### config.mk
export PLATFORM = ihp-sg13g2
export DESIGN_NAME = ospi_ram_arbiter_flat
export DESIGN_NICKNAME = d
export VERILOG_FILES = /design/src/rtl/ospi_ram_arbiter_if.sv /design/src/rtl/ospi_ram_arbiter.sv /design/src/flat_wrapper.sv
export SDC_FILE = /design/constraint.sdc
export NUM_CORES = 1
export LEC_CHECK = 0
export BUFFER_PORTS_ARGS = -buffer_cell sg13g2_buf_1
export CAP_MARGIN = 10
export CORE_MARGIN = 35
export CORE_UTILIZATION = 45
export DETAILED_ROUTE_END_ITERATION = 8
export PLACE_DENSITY = 0.77
export SLEW_MARGIN = 30
export SYNTH_ARGS = -nofsm -noshare
export SYNTH_HDL_FRONTEND = slang
export SYNTH_SLANG_ARGS = --single-unit
### constraint.sdc
create_clock -name clk -period 1.18 [get_ports clk]
set_input_delay 0.118 -clock clk [delete_from_list [all_inputs] [get_ports clk]]
set_output_delay 0.118 -clock clk [all_outputs]
set_load 0.05 [all_outputs]
### src/rtl/ospi_ram_arbiter_if.sv
// ospi_ram_arbiter_if
//   Bundles the three buses around the frame-RAM arbiter:
//   - port A : OSPI slave engine, bus-timed, never stalled (a_en/a_we/a_addr/a_wdata/a_rdata)
//   - port B : auxiliary requester, valid/ready in, rvalid/rdata out
//   - RAM    : single-port RAM, combinational request, 1-cycle read latency
//   Modports:
//   - slave  : the arbiter's view
//   - master : the view of the surrounding requesters and the RAM
interface ospi_ram_arbiter_if #(
   parameter int ADDR_W = 18,
   parameter int DATA_W = 8
);
   // port A
   logic              a_en;
   logic              a_we;
   logic [ADDR_W-1:0] a_addr;
   logic [DATA_W-1:0] a_wdata;
   logic [DATA_W-1:0] a_rdata;
   // port B
   logic              b_valid;
   logic              b_ready;
   logic              b_we;
   logic [ADDR_W-1:0] b_addr;
   logic [DATA_W-1:0] b_wdata;
   logic              b_rvalid;
   logic [DATA_W-1:0] b_rdata;
   // RAM
   logic              ram_en;
   logic              ram_we;
   logic [ADDR_W-1:0] ram_addr;
   logic [DATA_W-1:0] ram_wdata;
   logic [DATA_W-1:0] ram_rdata;

   modport slave (
      input  a_en, a_we, a_addr, a_wdata,
      output a_rdata,
      input  b_valid, b_we, b_addr, b_wdata,
      output b_ready, b_rvalid, b_rdata,
      output ram_en, ram_we, ram_addr, ram_wdata,
      input  ram_rdata
   );

   modport master (
      output a_en, a_we, a_addr, a_wdata,
      input  a_rdata,
      output b_valid, b_we, b_addr, b_wdata,
      input  b_ready, b_rvalid, b_rdata,
      input  ram_en, ram_we, ram_addr, ram_wdata,
      output ram_rdata
   );
endinterface

### src/rtl/ospi_ram_arbiter.sv
// ospi_ram_arbiter
//   Shares the single-port frame RAM between the OSPI slave engine (port A)
//   and an auxiliary requester (port B). Port A always owns the RAM in any
//   cycle it asserts a_en. Port B is captured in a one-entry holding register
//   and issued in the first cycle port A leaves the RAM free.
//   Ports:
//   - clk        : single clock, rising edge
//   - reset      : asynchronous, active-high
//   - bus        : port A / port B / RAM signals (ospi_ram_arbiter_if.slave)
//   - starve_clr : clears the sticky starvation flag
//   - starve     : sticky, port B waited MAX_WAIT cycles behind port A
module ospi_ram_arbiter #(
   parameter int ADDR_W   = 18,
   parameter int DATA_W   = 8,
   parameter int MAX_WAIT = 1024,
   parameter int WAIT_W   = 16
) (
   input  logic                 clk,
   input  logic                 reset,
   ospi_ram_arbiter_if.slave    bus,
   input  logic                 starve_clr,
   output logic                 starve
);

   typedef enum logic [1:0] {IDLE, PEND, RESP} state_t;

   state_t            state, state_nxt;
   logic              hold_we;
   logic [ADDR_W-1:0] hold_addr;
   logic [DATA_W-1:0] hold_wdata;
   logic [WAIT_W-1:0] wait_cnt, wait_nxt;
   logic              accept;
   logic              starve_set;

   // next-state / handshake
   always_comb begin
      state_nxt  = state;
      wait_nxt   = wait_cnt;
      accept     = 1'b0;
      starve_set = 1'b0;
      case (state)
         IDLE: begin
            if (bus.b_valid) begin
               accept    = 1'b1;
               state_nxt = PEND;
            end
         end
         PEND: begin
            if (bus.a_en) begin
               // saturating, so the MAX_WAIT crossing happens at most once per request
               if (wait_cnt != '1) begin
                  wait_nxt   = wait_cnt + 1'b1;
                  starve_set = (wait_cnt == WAIT_W'(MAX_WAIT - 1));
               end
            end else begin
               wait_nxt  = '0;
               state_nxt = hold_we ? IDLE : RESP;
            end
         end
         RESP:    state_nxt = IDLE;
         default: state_nxt = IDLE;
      endcase
   end

   // RAM port mux: A wins whenever it is active, B only from the holding register
   always_comb begin
      bus.ram_en    = 1'b0;
      bus.ram_we    = 1'b0;
      bus.ram_addr  = hold_addr;
      bus.ram_wdata = hold_wdata;
      if (bus.a_en) begin
         bus.ram_en    = 1'b1;
         bus.ram_we    = bus.a_we;
         bus.ram_addr  = bus.a_addr;
         bus.ram_wdata = bus.a_wdata;
      end else if (state == PEND) begin
         bus.ram_en = 1'b1;
         bus.ram_we = hold_we;
      end
   end

   assign bus.a_rdata = bus.ram_rdata;
   assign bus.b_ready = (state == IDLE);

   always_ff @(posedge clk or posedge reset) begin
      if (reset) begin
         state      <= IDLE;
         wait_cnt   <= '0;
         hold_we    <= 1'b0;
         hold_addr  <= '0;
         hold_wdata <= '0;
         bus.b_rvalid <= 1'b0;
         bus.b_rdata  <= '0;
         starve     <= 1'b0;
      end else begin
         state    <= state_nxt;
         wait_cnt <= wait_nxt;
         if (accept) begin
            hold_we    <= bus.b_we;
            hold_addr  <= bus.b_addr;
            hold_wdata <= bus.b_wdata;
         end
         // RESP is the cycle the RAM presents B's read data
         bus.b_rvalid <= (state == RESP);
         if (state == RESP)
            bus.b_rdata <= bus.ram_rdata;
         // set dominates a simultaneous clear
         starve <= starve_set | (starve & ~starve_clr);
      end
   end

endmodule
### src/flat_wrapper.sv
// flat-port wrapper written by rule: the top's interface ports become plain ports
module ospi_ram_arbiter_flat 
#(
   parameter int ADDR_W   = 18,
   parameter int DATA_W   = 8,
   parameter int MAX_WAIT = 1024,
   parameter int WAIT_W   = 16
)
  (clk, reset, starve_clr, starve, bus_a_en, bus_a_we, bus_a_addr, bus_a_wdata, bus_a_rdata, bus_b_valid, bus_b_we, bus_b_addr, bus_b_wdata, bus_b_ready, bus_b_rvalid, bus_b_rdata, bus_ram_en, bus_ram_we, bus_ram_addr, bus_ram_wdata, bus_ram_rdata);
  ospi_ram_arbiter_if #(.ADDR_W(ADDR_W), .DATA_W(DATA_W)) bus_i ();
  input  logic clk;
  input  logic reset;
  input  logic starve_clr;
  output logic starve;
  input wire logic [$bits(bus_i.a_en)-1:0] bus_a_en;
  input wire logic [$bits(bus_i.a_we)-1:0] bus_a_we;
  input wire logic [$bits(bus_i.a_addr)-1:0] bus_a_addr;
  input wire logic [$bits(bus_i.a_wdata)-1:0] bus_a_wdata;
  output wire logic [$bits(bus_i.a_rdata)-1:0] bus_a_rdata;
  input wire logic [$bits(bus_i.b_valid)-1:0] bus_b_valid;
  input wire logic [$bits(bus_i.b_we)-1:0] bus_b_we;
  input wire logic [$bits(bus_i.b_addr)-1:0] bus_b_addr;
  input wire logic [$bits(bus_i.b_wdata)-1:0] bus_b_wdata;
  output wire logic [$bits(bus_i.b_ready)-1:0] bus_b_ready;
  output wire logic [$bits(bus_i.b_rvalid)-1:0] bus_b_rvalid;
  output wire logic [$bits(bus_i.b_rdata)-1:0] bus_b_rdata;
  output wire logic [$bits(bus_i.ram_en)-1:0] bus_ram_en;
  output wire logic [$bits(bus_i.ram_we)-1:0] bus_ram_we;
  output wire logic [$bits(bus_i.ram_addr)-1:0] bus_ram_addr;
  output wire logic [$bits(bus_i.ram_wdata)-1:0] bus_ram_wdata;
  input wire logic [$bits(bus_i.ram_rdata)-1:0] bus_ram_rdata;
  assign bus_i.a_en = bus_a_en;
  assign bus_i.a_we = bus_a_we;
  assign bus_i.a_addr = bus_a_addr;
  assign bus_i.a_wdata = bus_a_wdata;
  assign bus_a_rdata = bus_i.a_rdata;
  assign bus_i.b_valid = bus_b_valid;
  assign bus_i.b_we = bus_b_we;
  assign bus_i.b_addr = bus_b_addr;
  assign bus_i.b_wdata = bus_b_wdata;
  assign bus_b_ready = bus_i.b_ready;
  assign bus_b_rvalid = bus_i.b_rvalid;
  assign bus_b_rdata = bus_i.b_rdata;
  assign bus_ram_en = bus_i.ram_en;
  assign bus_ram_we = bus_i.ram_we;
  assign bus_ram_addr = bus_i.ram_addr;
  assign bus_ram_wdata = bus_i.ram_wdata;
  assign bus_i.ram_rdata = bus_ram_rdata;
  ospi_ram_arbiter #(.ADDR_W(ADDR_W), .DATA_W(DATA_W), .MAX_WAIT(MAX_WAIT), .WAIT_W(WAIT_W)) u_core (.clk(clk), .reset(reset), .bus(bus_i), .starve_clr(starve_clr), .starve(starve));
endmodule
==> results of run 1 <==
final timing paths:
path                                         start                    to  slack [ps]  cells after the start
worst max-delay path            u_core.wait_cnt[2]   u_core.wait_cnt[14]          30                      6
worst min-delay path                    starve_clr         u_core.starve          20                      2
worst max register to register  u_core.wait_cnt[2]   u_core.wait_cnt[14]          30                      6
worst min register to register      u_core.hold_we       u_core.state[1]         290                      1
max in group asynchronous                    reset  u_core.hold_wdata[6]         640                      4
min in group asynchronous                    reset   u_core.hold_addr[6]         140                      2
area by class of cell:
type / instances / area, sq um
fillers: 512 / 3790
flip-flops and latches: 55 / 2710
multi-input cells: 161 / 2040
repair buffers: 166 / 1520
clock buffers: 9 / 131
inverters: 8 / 45.4
clock inverters: 1 / 5.44
repair_timing:
item | CTS | global route
pin swaps | 1 | 11
setup buffers | 1 | 9
endpoints found under the setup margin | 11 | 18
hold endpoints to repair | 0 | 0
resized for setup | 1 | 10
worst reg2reg max path, delay by kind of cell (launching register included):
family | cells | stage delay (ps)
AND/OR/NAND/NOR | 5 | 720
flip-flops | 1 | 190
buffers and inverters | 1 | 110
registers in the layout (all words and copies together) (netlist names):
| signal | count |
|---|---|
| u_core.bus.b_rdata | 8 |
| u_core.bus.b_rvalid | 1 |
| u_core.hold_addr | 18 |
| u_core.hold_wdata | 8 |
| u_core.hold_we | 1 |
| u_core.starve | 1 |
| u_core.state | 2 |
| u_core.wait_cnt | 16 |
power groups by stage:
stage	Clock, mW	Combinational, mW	Sequential [mW]
floorplan	0	1.33	3.83
detailed placement	0	2.37	3.65
CTS	0.676	2.39	3.61
finish	0.660	2.40	3.61
global route	0.724	2.54	3.65
global placement	0	2.34	3.64
synthesized netlist by cell type (all sizes together):
| cell type | instances | area [sq um] |
|---|---|---|
| or2 | 5 | 47.2 |
| nand4 | 8 | 87.1 |
| a21oi | 6 | 54.4 |
| nor3 | 3 | 34.5 |
| a22oi | 1 | 10.8 |
| nand3 | 3 | 27.2 |
| and3 | 1 | 12.7 |
| nor4 | 3 | 43.5 |
| nor2 | 15 | 109 |
| inv | 8 | 43.5 |
| or4 | 1 | 14.5 |
| dfrbpq | 55 | 2690 |
| nand2b | 3 | 27.2 |
| a21o | 1 | 12.7 |
| mux2 | 62 | 1130 |
| nor2b | 2 | 21.8 |
| and4 | 2 | 29.0 |
| nand2 | 15 | 109 |
| buf | 19 | 143 |
| o21ai | 24 | 218 |
| and2 | 6 | 54.4 |
layer usage:
layer | global-route usage [%] | part of all wire (%) | vias up
Metal1 | - | - | 1209
Metal2 | 14.2 | 58 | 1040
Metal3 | 7.81 | 41 | 39
Metal4 | 0 | 1.0 | 0
Metal5 | 0 | 0 | -
cells by family (layout without fill, tap and decap cells):
| kind of cell | after synthesis | count (layout) |
|---|---|---|
| AOI/OAI and AO/OA | 32 | 32 |
| buffers and inverters | 27 | 184 |
| DFF | 55 | 55 |
| muxes | 62 | 62 |
| and+or+nand+nor | 67 | 67 |
metrics by stage:
step                      power, mW  TNS [ps]
after global routing           6.92      -233
after global placement         5.98         0
after floorplan                5.17         0
final                          6.67         0
after CTS                      6.68         0
after detailed placement       6.02      -131
==> summary.md, run 1 <==
| Metric | Value |
|---|---|
| Non-filler cells, final | 400 |
| Outcome | finished, final reports clean |
| Tap cells | 0 |
| Fin util | 63.0% |
| H-Tree Level Count | 3 |
| Starting Density | 48.1% |
| Metal3 routed wirelength | 4990 microns |
| Crit path max-delay family | simple AND/OR/NAND/NOR gates |
| P_leak | 280 nW |
| Largest family of logic cells by synthesized area | multiplexers |
| Clk network pwr share | 9.9% |
| FF+latch count, synth | 55 |
| Period utilisation layout | 97.7% |
| WL final | 12300 microns |
| Die area | 30500 sq um |
| Syn nets | 310 |
| Routed length on Metal4 | 128 microns |
| First-pass GRT wire length | 17800 microns |
| RSZ-0062 raised after global routing | true |
| Final hold violation count | 0 |
| Post-synthesis cell type count | 27 |
| Post-CTS Hold Fix Bufs | 0 |
| CP bufs+invs | 1 |
| Horiz. Die Dim | 175 microns |
| Period minus WS final | about 1200 ps |
| Inserted Clock Buffers | 9 |
| Max-fanout violation count | 0 |
| Post-DRT Antenna Nets | 0 |
| Via count | approximately 2300 |
| Worst endpoint data arrival time | 1260 ps |
| Skew-Pair Late Insertion Delay | approximately 230 ps |
| Core ar. | a little over 10000 sq um |
| Simple-Gate Fraction of Synth Area | 12.5% |
| Setup Crit Path Kind | reg -> reg |
| Combinational Power Share | 36.0% |
| Nets | 468 |
| Setup WS post-layout | 26.9 ps |
| Post-route cell area | ~6500 sq um |
| Metal2 WL | approximately 7200 microns |
| Gpl congestion | 0.583 |
| Slew @ Worst Pin | 246 ps |
| CP peak stage delay | 190 ps |
| Overall Global Routing Usage | 5.34% |
| Compound-Gate Fraction of Synth Area | 6.01% |
| Worst EP required | 1280 ps |
| Mapped Area | 4920 sq um |
| Multiplexer share of the synthesized area | 22.9% |
| Most frequent cells in the layout | 135 x buf_1, 61 x mux2_1, 48 x dfrbpq_1, 24 x o21ai_1, 17 x buf_8 |
| Slew HR | 90.2% |
| Max-Cap Viols | 0 |
| DR DRC count | 0 |
| DR vias/cell | 5.72 |
| PortBufs | 113 |
| CP max stage cell | dfrbpq_1 |
| Synthesis Warnings | 1 |
| Post-synthesis instance total | about 240 |
| Switch Pwr | 1.94 mW |
| Type of origin of the critical path | flop |
| Syn Area/Cell | 20.2 sq um |
| Total iterations of the first detailed-routing run | 4 |
| Fmax | roughly 0.87 GHz |
| Seq/Total Area, Yosys | 54.8% |
| Placed standard-cell area | 6200 sq um |
| CP Cell Sequence | nand3_1 -> buf_1 -> nor4_2 -> nand4_1 -> and2_1 -> nor3_2 |
| CP Max Fanout | 4 |
| Worst Hold Class | in -> reg |
| Switch share | about 29% |
| Clock sinks | 55 |
| IR Drop Worst-Case VDD | 0.0104 V |
| ANT cells | 0 |
| Setup crit end kind | flop |
| XOR/XNOR Fraction of Synth Area | 0% |
| Synthesis-to-layout area growth | 31.1% |
| Initial antenna violation count | 0 |
| Largest net degree at the start of global routing | 9 |
| Slew Limit Fails | 0 |
| CTS tree | built |
| Root buf cell | buf_4 |
| FP Rows | 26 |
| Setup violators final | 0 |
| Post-Place Cells | 380 |
| Seq pwr share | 54.1% |
| Clock buffer depth | 2 |
| Internal power | 4.73 mW |
| Pre-CTS WS | -43.7 ps |
| Share of cells above drive strength 1 | between 10% and 20% |
| Power density over cell area | slightly above 1000 nW/um^2 |
| Reg clk slew, reported paths | 50 ps |
| Iteration-0 DRC Markers | 114 |
| Vias in the first global route | approximately 2400 |
| Fin Hold WS | 22.7 ps |
| Detailed placer's ending HPWL | 10600 microns |
| I/O Pins | roughly 110 |
| WL per Instance | 30.8 microns |
| Die height | 175 microns |
| Final Skew | 3.87 ps |
| Most common cell after layout, fill and taps aside | buf_1 |
| GRT overflow | 0 |
Power figures use the tool's default switching activity.
==> inputs of run 2 (changes only) <==
==> constraint.sdc (replaced) <==
create_clock -name clk -period 1.04 [get_ports clk]
set_input_delay 0.104 -clock clk [delete_from_list [all_inputs] [get_ports clk]]
set_output_delay 0.104 -clock clk [all_outputs]
set_load 0.05 [all_outputs]
==> run 2 against run 1 <==
  * Sequential power rose by 14%
  * Largest power group unchanged
  * Critical endpoint is now u_core.wait_cnt[9]
  * Non-clock buffer count rose by 25
  * Global-route usage rose by 0.12 points
  * Count of clock-buffer cells in the layout rose by 6
  * Routed wire length rose by 4.1%
  * The flow now finishes with violations (negative setup slack)
  * Critical path depth did not move
  * First-iteration DRC count fell by 16%
  * Maximum frequency rose by 0.24%
==> summary.md, run 2 (synthesis results as in run 1) <==
| Metric | Value |
|---|---|
| Outcome | finished with violations (was finished, final reports clean) |
| Violated checks | negative setup slack |
| Internal power | 5.71 mW (was 4.73 mW) |
| Detailed placer's ending HPWL | 11000 microns (was 10600 microns) |
| Biggest regs | u_core.hold_addr x18, u_core.wait_cnt x16 (unchanged) |
| RSZ-0062 raised after global routing | true (unchanged) |
| Post-DRT Antenna Nets | 0 (unchanged) |
| IR Drop Worst-Case VDD | 0.0106 V (was 0.0104 V) |
| FP Rows | 26 (unchanged) |
| Multi-input gate area | 2090 sq um (was 2040 sq um) |
| Via count | 2320 (was 2288) |
| Tap cells | 0 (unchanged) |
| H-Tree Level Count | 3 (unchanged) |
| Switch Pwr | 2.32 mW (was 1.94 mW) |
| ANT cells | 0 (unchanged) |
| Most frequent cells in the layout | 148 x buf_1, 61 x mux2_1, 52 x dfrbpq_1, 29 x buf_8, 24 x o21ai_1 (was 135 x buf_1, 61 x mux2_1, 48 x dfrbpq_1, 24 x o21ai_1, 17 x buf_8) |
| Total iterations of the first detailed-routing run | 4 (unchanged) |
| Seq pwr share | 51.3% (was 54.1%) |
| Slew Limit Fails | 0 (unchanged) |
| Final Skew | 6.22 ps (was 3.87 ps) |
| Period minus WS final | 1150 ps (about the same) |
| First-pass GRT wire length | 18400 microns (was 17800 microns) |
| Setup violators final | 17 (was 0) |
| Max-Cap Viols | 0 (unchanged) |
| Synthesis-to-layout area growth | 41.2% (was 31.1%) |
| WL final | 12800 microns (was 12300 microns) |
| Iteration-0 DRC Markers | 96 (was 114) |
| DR vias/cell | 5.38 (was 5.72) |
| Worst EP required | 1140 ps (was 1280 ps) |
| Clk network pwr share | 10.4% (was 9.9%) |
| DR DRC count | 0 (unchanged) |
| Horiz. Die Dim | 175 microns (unchanged) |
| Fmax | 0.869 GHz (was 0.867 GHz) |
| Largest net degree at the start of global routing | 9 (unchanged) |
| Die area | 30500 sq um (unchanged) |
| Starting Density | 48.1% (unchanged) |
| GRT overflow | 0 (unchanged) |
| Setup crit end kind | flop (unchanged) |
| Reg-to-reg setup timing slack | -110 ps (was 30 ps) |
| Max reg flops | 18 (unchanged) |
| Core ar. | 10200 sq um (unchanged) |
| Register Area | 2700 sq um (was 2710 sq um) |
| Final hold violation count | 0 (unchanged) |
| CP Cell Sequence | and4_1 -> nand4_1 -> o21ai_1 -> buf_2 -> a21oi_2 -> o21ai_1 (was nand3_1 -> buf_1 -> nor4_2 -> nand4_1 -> and2_1 -> nor3_2) |
| Gpl congestion | 0.585 (was 0.583) |
| Overall Global Routing Usage | 5.46% (was 5.34%) |
| Worst endpoint data arrival time | 1250 ps (was 1260 ps) |
| Post-CTS Hold Fix Bufs | 0 (unchanged) |
| CP max stage cell | o21ai_1 (was dfrbpq_1) |
| I/O Pins | 114 (unchanged) |
| Skew-Pair Late Insertion Delay | 230 ps (about the same) |
| Nets | 493 (was 468) |
| Initial antenna violation count | 0 (unchanged) |
| Vias in the first global route | 2468 (was 2356) |
| Most flop-heavy register | u_core.hold_addr (unchanged) |
| CTS tree | built (unchanged) |
| Clock sinks | 55 (unchanged) |
| Slew @ Worst Pin | 250 ps (was 246 ps) |
| Root buf cell | buf_4 (unchanged) |
| Period utilisation layout | 111% (was 97.7%) |
| Setup Crit Path Kind | reg -> reg (unchanged) |
| WL per Instance | 29.8 microns (was 30.8 microns) |
| Reg clk slew, reported paths | 50 ps (about the same) |
| Power density over cell area | 1160 nW/um^2 (was 1030 nW/um^2) |
| Worst Hold Class | in -> reg (unchanged) |
| Type of origin of the critical path | flop (unchanged) |
| CP Max Fanout | 4 (unchanged) |
| Fillcell total | 498 (was 512) |
| Inserted Clock Buffers | 9 (unchanged) |
| Pre-CTS WS | -140 ps (was -43.7 ps) |
| Clock buffer depth | 2 (unchanged) |
| Combinational Power Share | 38.4% (was 36.0%) |
| Setup WS post-layout | -110 ps (was 26.9 ps) |
| Max-fanout violation count | 0 (unchanged) |
| Post-route cell area | 6950 sq um (was 6450 sq um) |
| Slew HR | 90.0% (was 90.2%) |
| Most frequent cell on the critical path | o21ai_1 |
| Most common cell after layout, fill and taps aside | buf_1 (unchanged) |
| P_leak | 257 nW (was 280 nW) |
| Fin util | 67.8% (was 63.0%) |
| Switch share | 28.9% (was 29.1%) |
| Placed standard-cell area | 6580 sq um (was 6200 sq um) |
| Fin Hold WS | 15.6 ps (was 22.7 ps) |
| CP peak stage delay | 210 ps (was 190 ps) |
| Share of cells above drive strength 1 | 18.1% (was 13.5%) |
| PortBufs | 113 (unchanged) |
| Die height | 175 microns (unchanged) |
==> run 2: worst paths after layout <==
path,end,startpoint,cells after the start
setup / recovery,u_core.wait_cnt[9],u_core.wait_cnt[15],6
hold / removal,u_core.starve,starve_clr,2
setup reg to reg,u_core.wait_cnt[9],u_core.wait_cnt[15],6
hold reg to reg,u_core.state[1],u_core.hold_we,1
max in group asynchronous,u_core.bus.b_rvalid,reset,4
min in group asynchronous,u_core.wait_cnt[9],reset,2
==> run 2: critical path, delay by kind of cell (launching register included) <==
| kind | cells | cell delay [ps] |
|---|---|---|
| compound gates | 3 | 360 |
| buf+inv | 1 | 160 |
| flops | 1 | 190 |
| simple gates | 2 | 320 |
==> run 2: power by group through the flow <==
stage / clock network, mW / logic [mW] / registers [mW]
2_1_floorplan: 0 / 1.53 / 4.36
3_3_place_gp: 0 / 2.95 / 4.15
3_5_place_dp: 0 / 3.01 / 4.17
4_1_cts: 0.851 / 3.07 / 4.13
5_1_grt: 0.916 / 3.24 / 4.18
6_report: 0.834 / 3.08 / 4.12
==> run 2: area by class of cell <==
class | instances | share of cell area (%)
clock buffer | 15 | 2.51
clock inverter | 1 | 0.0784
inverter | 8 | 0.653
multi-input combinational | 161 | 30.0
sequential | 55 | 38.9
timing repair buffer | 191 | 27.8
==> run 2: repair_timing <==
item / 4_1_cts / 5_1_grt
cloned: 0 / 0
pin swaps: 14 / 13
setup endpoints to repair: 39 / 31
setup buffers: 13 / 4
resized for setup: 10 / 9
==> run 2: per-stage QoR <==
step | std cells | setup TNS [ps] | total power, mW
floorplan | 243 | -861 | 5.88
global placement | 400 | -1460 | 7.10
detailed placement | 400 | -3340 | 7.18
CTS | 428 | -864 | 8.05
global route | 431 | -2950 | 8.34
finish | 431 | -1150 | 8.04
==> run 2: metal layers <==
metal | track usage, % | vias to the layer above | routed length (microns)
Metal1 | - | 1266 | -
Metal2 | 12.9 | 1020 | 6690
Metal3 | 9.23 | 34 | 6020
Metal4 | 0 | 0 | 111
Metal5 | 0 | - | 0
==> inputs of run 3 (changes only) <==
--- a/config.mk
+++ b/config.mk
@@ -8,9 +8,9 @@
 export BUFFER_PORTS_ARGS = -buffer_cell sg13g2_buf_1
 export CAP_MARGIN = 10
 export CORE_MARGIN = 35
-export CORE_UTILIZATION = 45
+export CORE_UTILIZATION = 50
 export DETAILED_ROUTE_END_ITERATION = 8
-export PLACE_DENSITY = 0.77
+export PLACE_DENSITY = 0.81
 export SLEW_MARGIN = 30
 export SYNTH_ARGS = -nofsm -noshare
 export SYNTH_HDL_FRONTEND = slang
==> constraint.sdc (replaced) <==
create_clock -name clk -period 1.25 [get_ports clk]
set_input_delay 0.125 -clock clk [delete_from_list [all_inputs] [get_ports clk]]
set_output_delay 0.125 -clock clk [all_outputs]
set_load 0.05 [all_outputs]
==> run 3 against run 2 <==
  * The flow now finishes without violations
  * Flip-flop and latch count is the same
  * Sequential share of layout area grew 2.7 points
  * Sequential power shrank 17%
  * Cell area shrank 6.4%
  * First-iteration DRC count grew 110%
  * Combinational power shrank 27%
  * Global-route usage grew 0.25 points
  * Critical endpoint is now u_core.wait_cnt[12]
==> summary.md, run 3 (synthesis results as in run 1) <==
| Metric | Value |
|---|---|
| CTS tree | built (unchanged) |
| CP Max Fanout | 4 (unchanged) |
| H-Tree Level Count | 3 (unchanged) |
| Gpl congestion | 0.572 (was 0.585) |
| Cells on worst reg2reg path | 11 (was 6) |
| Inserted Clock Buffers | 9 (unchanged) |
| Overall Global Routing Usage | 5.71% (was 5.46%) |
| R2r endpoint | u_core.wait_cnt[12] (was u_core.wait_cnt[9]) |
| Worst Hold Class | in -> reg (unchanged) |
| Max-Cap Viols | 0 (unchanged) |
| Period minus WS final | 1210 ps (was 1150 ps) |
| Biggest regs | u_core.hold_addr x18, u_core.wait_cnt x16 (unchanged) |
| Routed length on Metal4 | 372 microns (was 111 microns) |
| WL final | 12700 microns (was 12800 microns) |
| DR vias/cell | 5.92 (was 5.38) |
| First-pass GRT wire length | 17600 microns (was 18400 microns) |
| Metal3 routed wirelength | 5920 microns (was 6020 microns) |
| Initial antenna violation count | 0 (unchanged) |
| Setup violators final | 0 (was 17) |
| CP peak stage delay | 210 ps (about the same) |
| Clock sinks | 55 (unchanged) |
| Share of cells above drive strength 1 | 10.8% (was 18.1%) |
| Post-DRT Antenna Nets | 0 (unchanged) |
| Largest net degree at the start of global routing | 9 (unchanged) |
| Core ar. | 9340 sq um (was 10200 sq um) |
| Switch share | 29.0% (was 28.9%) |
| Synthesis-to-layout area growth | 32.1% (was 41.2%) |
| Root buf cell | buf_4 (unchanged) |
| Via count | 2404 (was 2320) |
| Starting Density | 52.7% (was 48.1%) |
| Most flop-heavy register | u_core.hold_addr (unchanged) |
| Power density over cell area | 969 nW/um^2 (was 1160 nW/um^2) |
| I/O Pins | 114 (unchanged) |
| Clk network pwr share | 9.7% (was 10.4%) |
| Clock buffer depth | 2 (unchanged) |
| IR Drop Worst-Case VDD | 0.00999 V (was 0.0106 V) |
| ANT cells | 0 (unchanged) |
| Vias in the first global route | 2337 (was 2468) |
| Setup WS post-layout | 43.2 ps (was -110 ps) |
| Switch Pwr | 1.83 mW (was 2.32 mW) |
| Worst endpoint data arrival time | 1330 ps (was 1250 ps) |
| Most frequent cell on the critical path | buf_1 (was o21ai_1) |
| Tap cells | 0 (unchanged) |
| Slew @ Worst Pin | 252 ps (was 250 ps) |
| P_leak | 227 nW (was 257 nW) |
| Slew Limit Fails | 0 (unchanged) |
| Horiz. Die Dim | 169 microns (was 175 microns) |
| Reg clk slew, reported paths | 50 ps (about the same) |
| Setup crit end kind | flop (unchanged) |
| Most common cell after layout, fill and taps aside | buf_1 (unchanged) |
| Crit Reg-Reg Startpoint | u_core.wait_cnt[15] (unchanged) |
| CP max stage cell | dfrbpq_2 (was o21ai_1) |
| CP Cell Sequence | and4_1 -> buf_1 -> buf_1 -> buf_1 -> buf_1 -> buf_1 -> buf_1 -> buf_1 -> a21o_1 -> a22oi_1 -> inv_1 (was and4_1 -> nand4_1 -> o21ai_1 -> buf_2 -> a21oi_2 -> o21ai_1) |
| Final Skew | 5.33 ps (was 6.22 ps) |
| Slew HR | 89.9% (was 90.0%) |
| Metal2 WL | 6420 microns (was 6690 microns) |
| Skew-Pair Late Insertion Delay | 230 ps (about the same) |
| Reg-to-reg setup timing slack | 40 ps (was -110 ps) |
| Max reg flops | 18 (unchanged) |
| Seq pwr share | 54.4% (was 51.3%) |
| Most frequent cells in the layout | 147 x buf_1, 61 x mux2_1, 52 x dfrbpq_1, 24 x o21ai_1, 18 x buf_8 (was 148 x buf_1, 61 x mux2_1, 52 x dfrbpq_1, 29 x buf_8, 24 x o21ai_1) |
| Nets | 474 (was 493) |
| Die area | 28600 sq um (was 30500 sq um) |
| PortBufs | 113 (unchanged) |
| Fin Hold WS | 33.0 ps (was 15.6 ps) |
| DR DRC count | 0 (unchanged) |
| Pre-CTS WS | 46.5 ps (was -140 ps) |
| Worst EP required | 1370 ps (was 1140 ps) |
| Period utilisation layout | 96.5% (was 111%) |
| Setup Crit Path Kind | reg -> reg (unchanged) |
| Final hold violation count | 0 (unchanged) |
| Detailed placer's ending HPWL | 10600 microns (was 11000 microns) |
| Total iterations of the first detailed-routing run | 5 (was 4) |
| Die height | 169 microns (was 175 microns) |
| Internal power | 4.47 mW (was 5.71 mW) |
| FP Rows | 25 (was 26) |
| GRT overflow | 0 (unchanged) |
| Placed standard-cell area | 6180 sq um (was 6580 sq um) |
| Max-fanout violation count | 0 (unchanged) |
| Type of origin of the critical path | flop (unchanged) |
| Outcome | finished, final reports clean (was finished with violations) |
| Hold Path Origin | starve_clr (unchanged) |
| Iteration-0 DRC Markers | 197 (was 96) |
| Worst hold path stage count | 2 (unchanged) |
| Worst Hold Path EP | u_core.starve (unchanged) |
| WL per Instance | 31.3 microns (was 29.8 microns) |
| Fmax | 0.829 GHz (was 0.869 GHz) |
| Fin util | 69.6% (was 67.8%) |
| Post-route cell area | 6500 sq um (was 6950 sq um) |
| Combinational Power Share | 35.9% (was 38.4%) |
run 3: cell count changes in the layout (fill, tap and decap cells not counted), sizes merged:
cell | before | now
buf | 206 | 181
run 3: how the worst max path moves through the flow:
stage	from	endpoint	slack (ps)	cells past startpoint
2_1_floorplan	u_core.wait_cnt[0]	u_core.wait_cnt[14]	80	5
3_3_place_gp	u_core.wait_cnt[15]	u_core.wait_cnt[6]	100	6
3_5_place_dp	u_core.wait_cnt[5]	u_core.wait_cnt[5]	50	6
4_1_cts	u_core.wait_cnt[5]	u_core.wait_cnt[5]	30	6
5_1_grt	u_core.wait_cnt[15]	u_core.wait_cnt[13]	-40	11
6_report	u_core.wait_cnt[15]	u_core.wait_cnt[12]	40	11
run 3: what timing repair did:
action,4_1_cts,5_1_grt
hold endpoints to repair,0,0
setup buffers,0,22
hold buffers,0,0
resized for setup,0,5
endpoints found under the setup margin,0,16
run 3: final cells by class:
| cell class | instances | area [sq um] |
|---|---|---|
| fill | 425 | 2840 |
| sequential | 55 | 2700 |
| multi-input combinational | 161 | 2040 |
| timing repair buffer | 172 | 1580 |
| clock buffer | 9 | 131 |
| inverter | 8 | 45.4 |
| clock inverter | 1 | 5.44 |
run 3: worst max-delay path, delay by kind of cell, from the launching register on:
kind | cells | cell delay, ps
buffers and inverters | 8 | 530
DFF | 1 | 210
and+or+nand+nor | 1 | 190
AOI/OAI and AO/OA | 2 | 170
run 3: power groups by stage:
stage	combinational (mW)	clock (mW)	sequential, mW
global route	2.40	0.689	3.47
detailed placement	2.27	0	3.47
global placement	2.23	0	3.45
floorplan	1.26	0	3.62
finish	2.26	0.611	3.43
CTS	2.28	0.626	3.43
run 3: per-layer routing:
layer	vias up	GRT usage, %	share of wire, %
Metal3	77	9.54	47
Metal1	1225	-	-
Metal5	-	0	0
Metal4	0	0	2.9
Metal2	1102	13.7	50
run 3: stage by stage:
stage / power, mW / setup TNS [ps] / std cells
5_1_grt: 6.56 / -176 / 406
3_3_place_gp: 5.68 / 0 / 374
3_5_place_dp: 5.73 / 0 / 374
6_report: 6.30 / 0 / 406
4_1_cts: 6.34 / 0 / 384
2_1_floorplan: 4.88 / 0 / 243
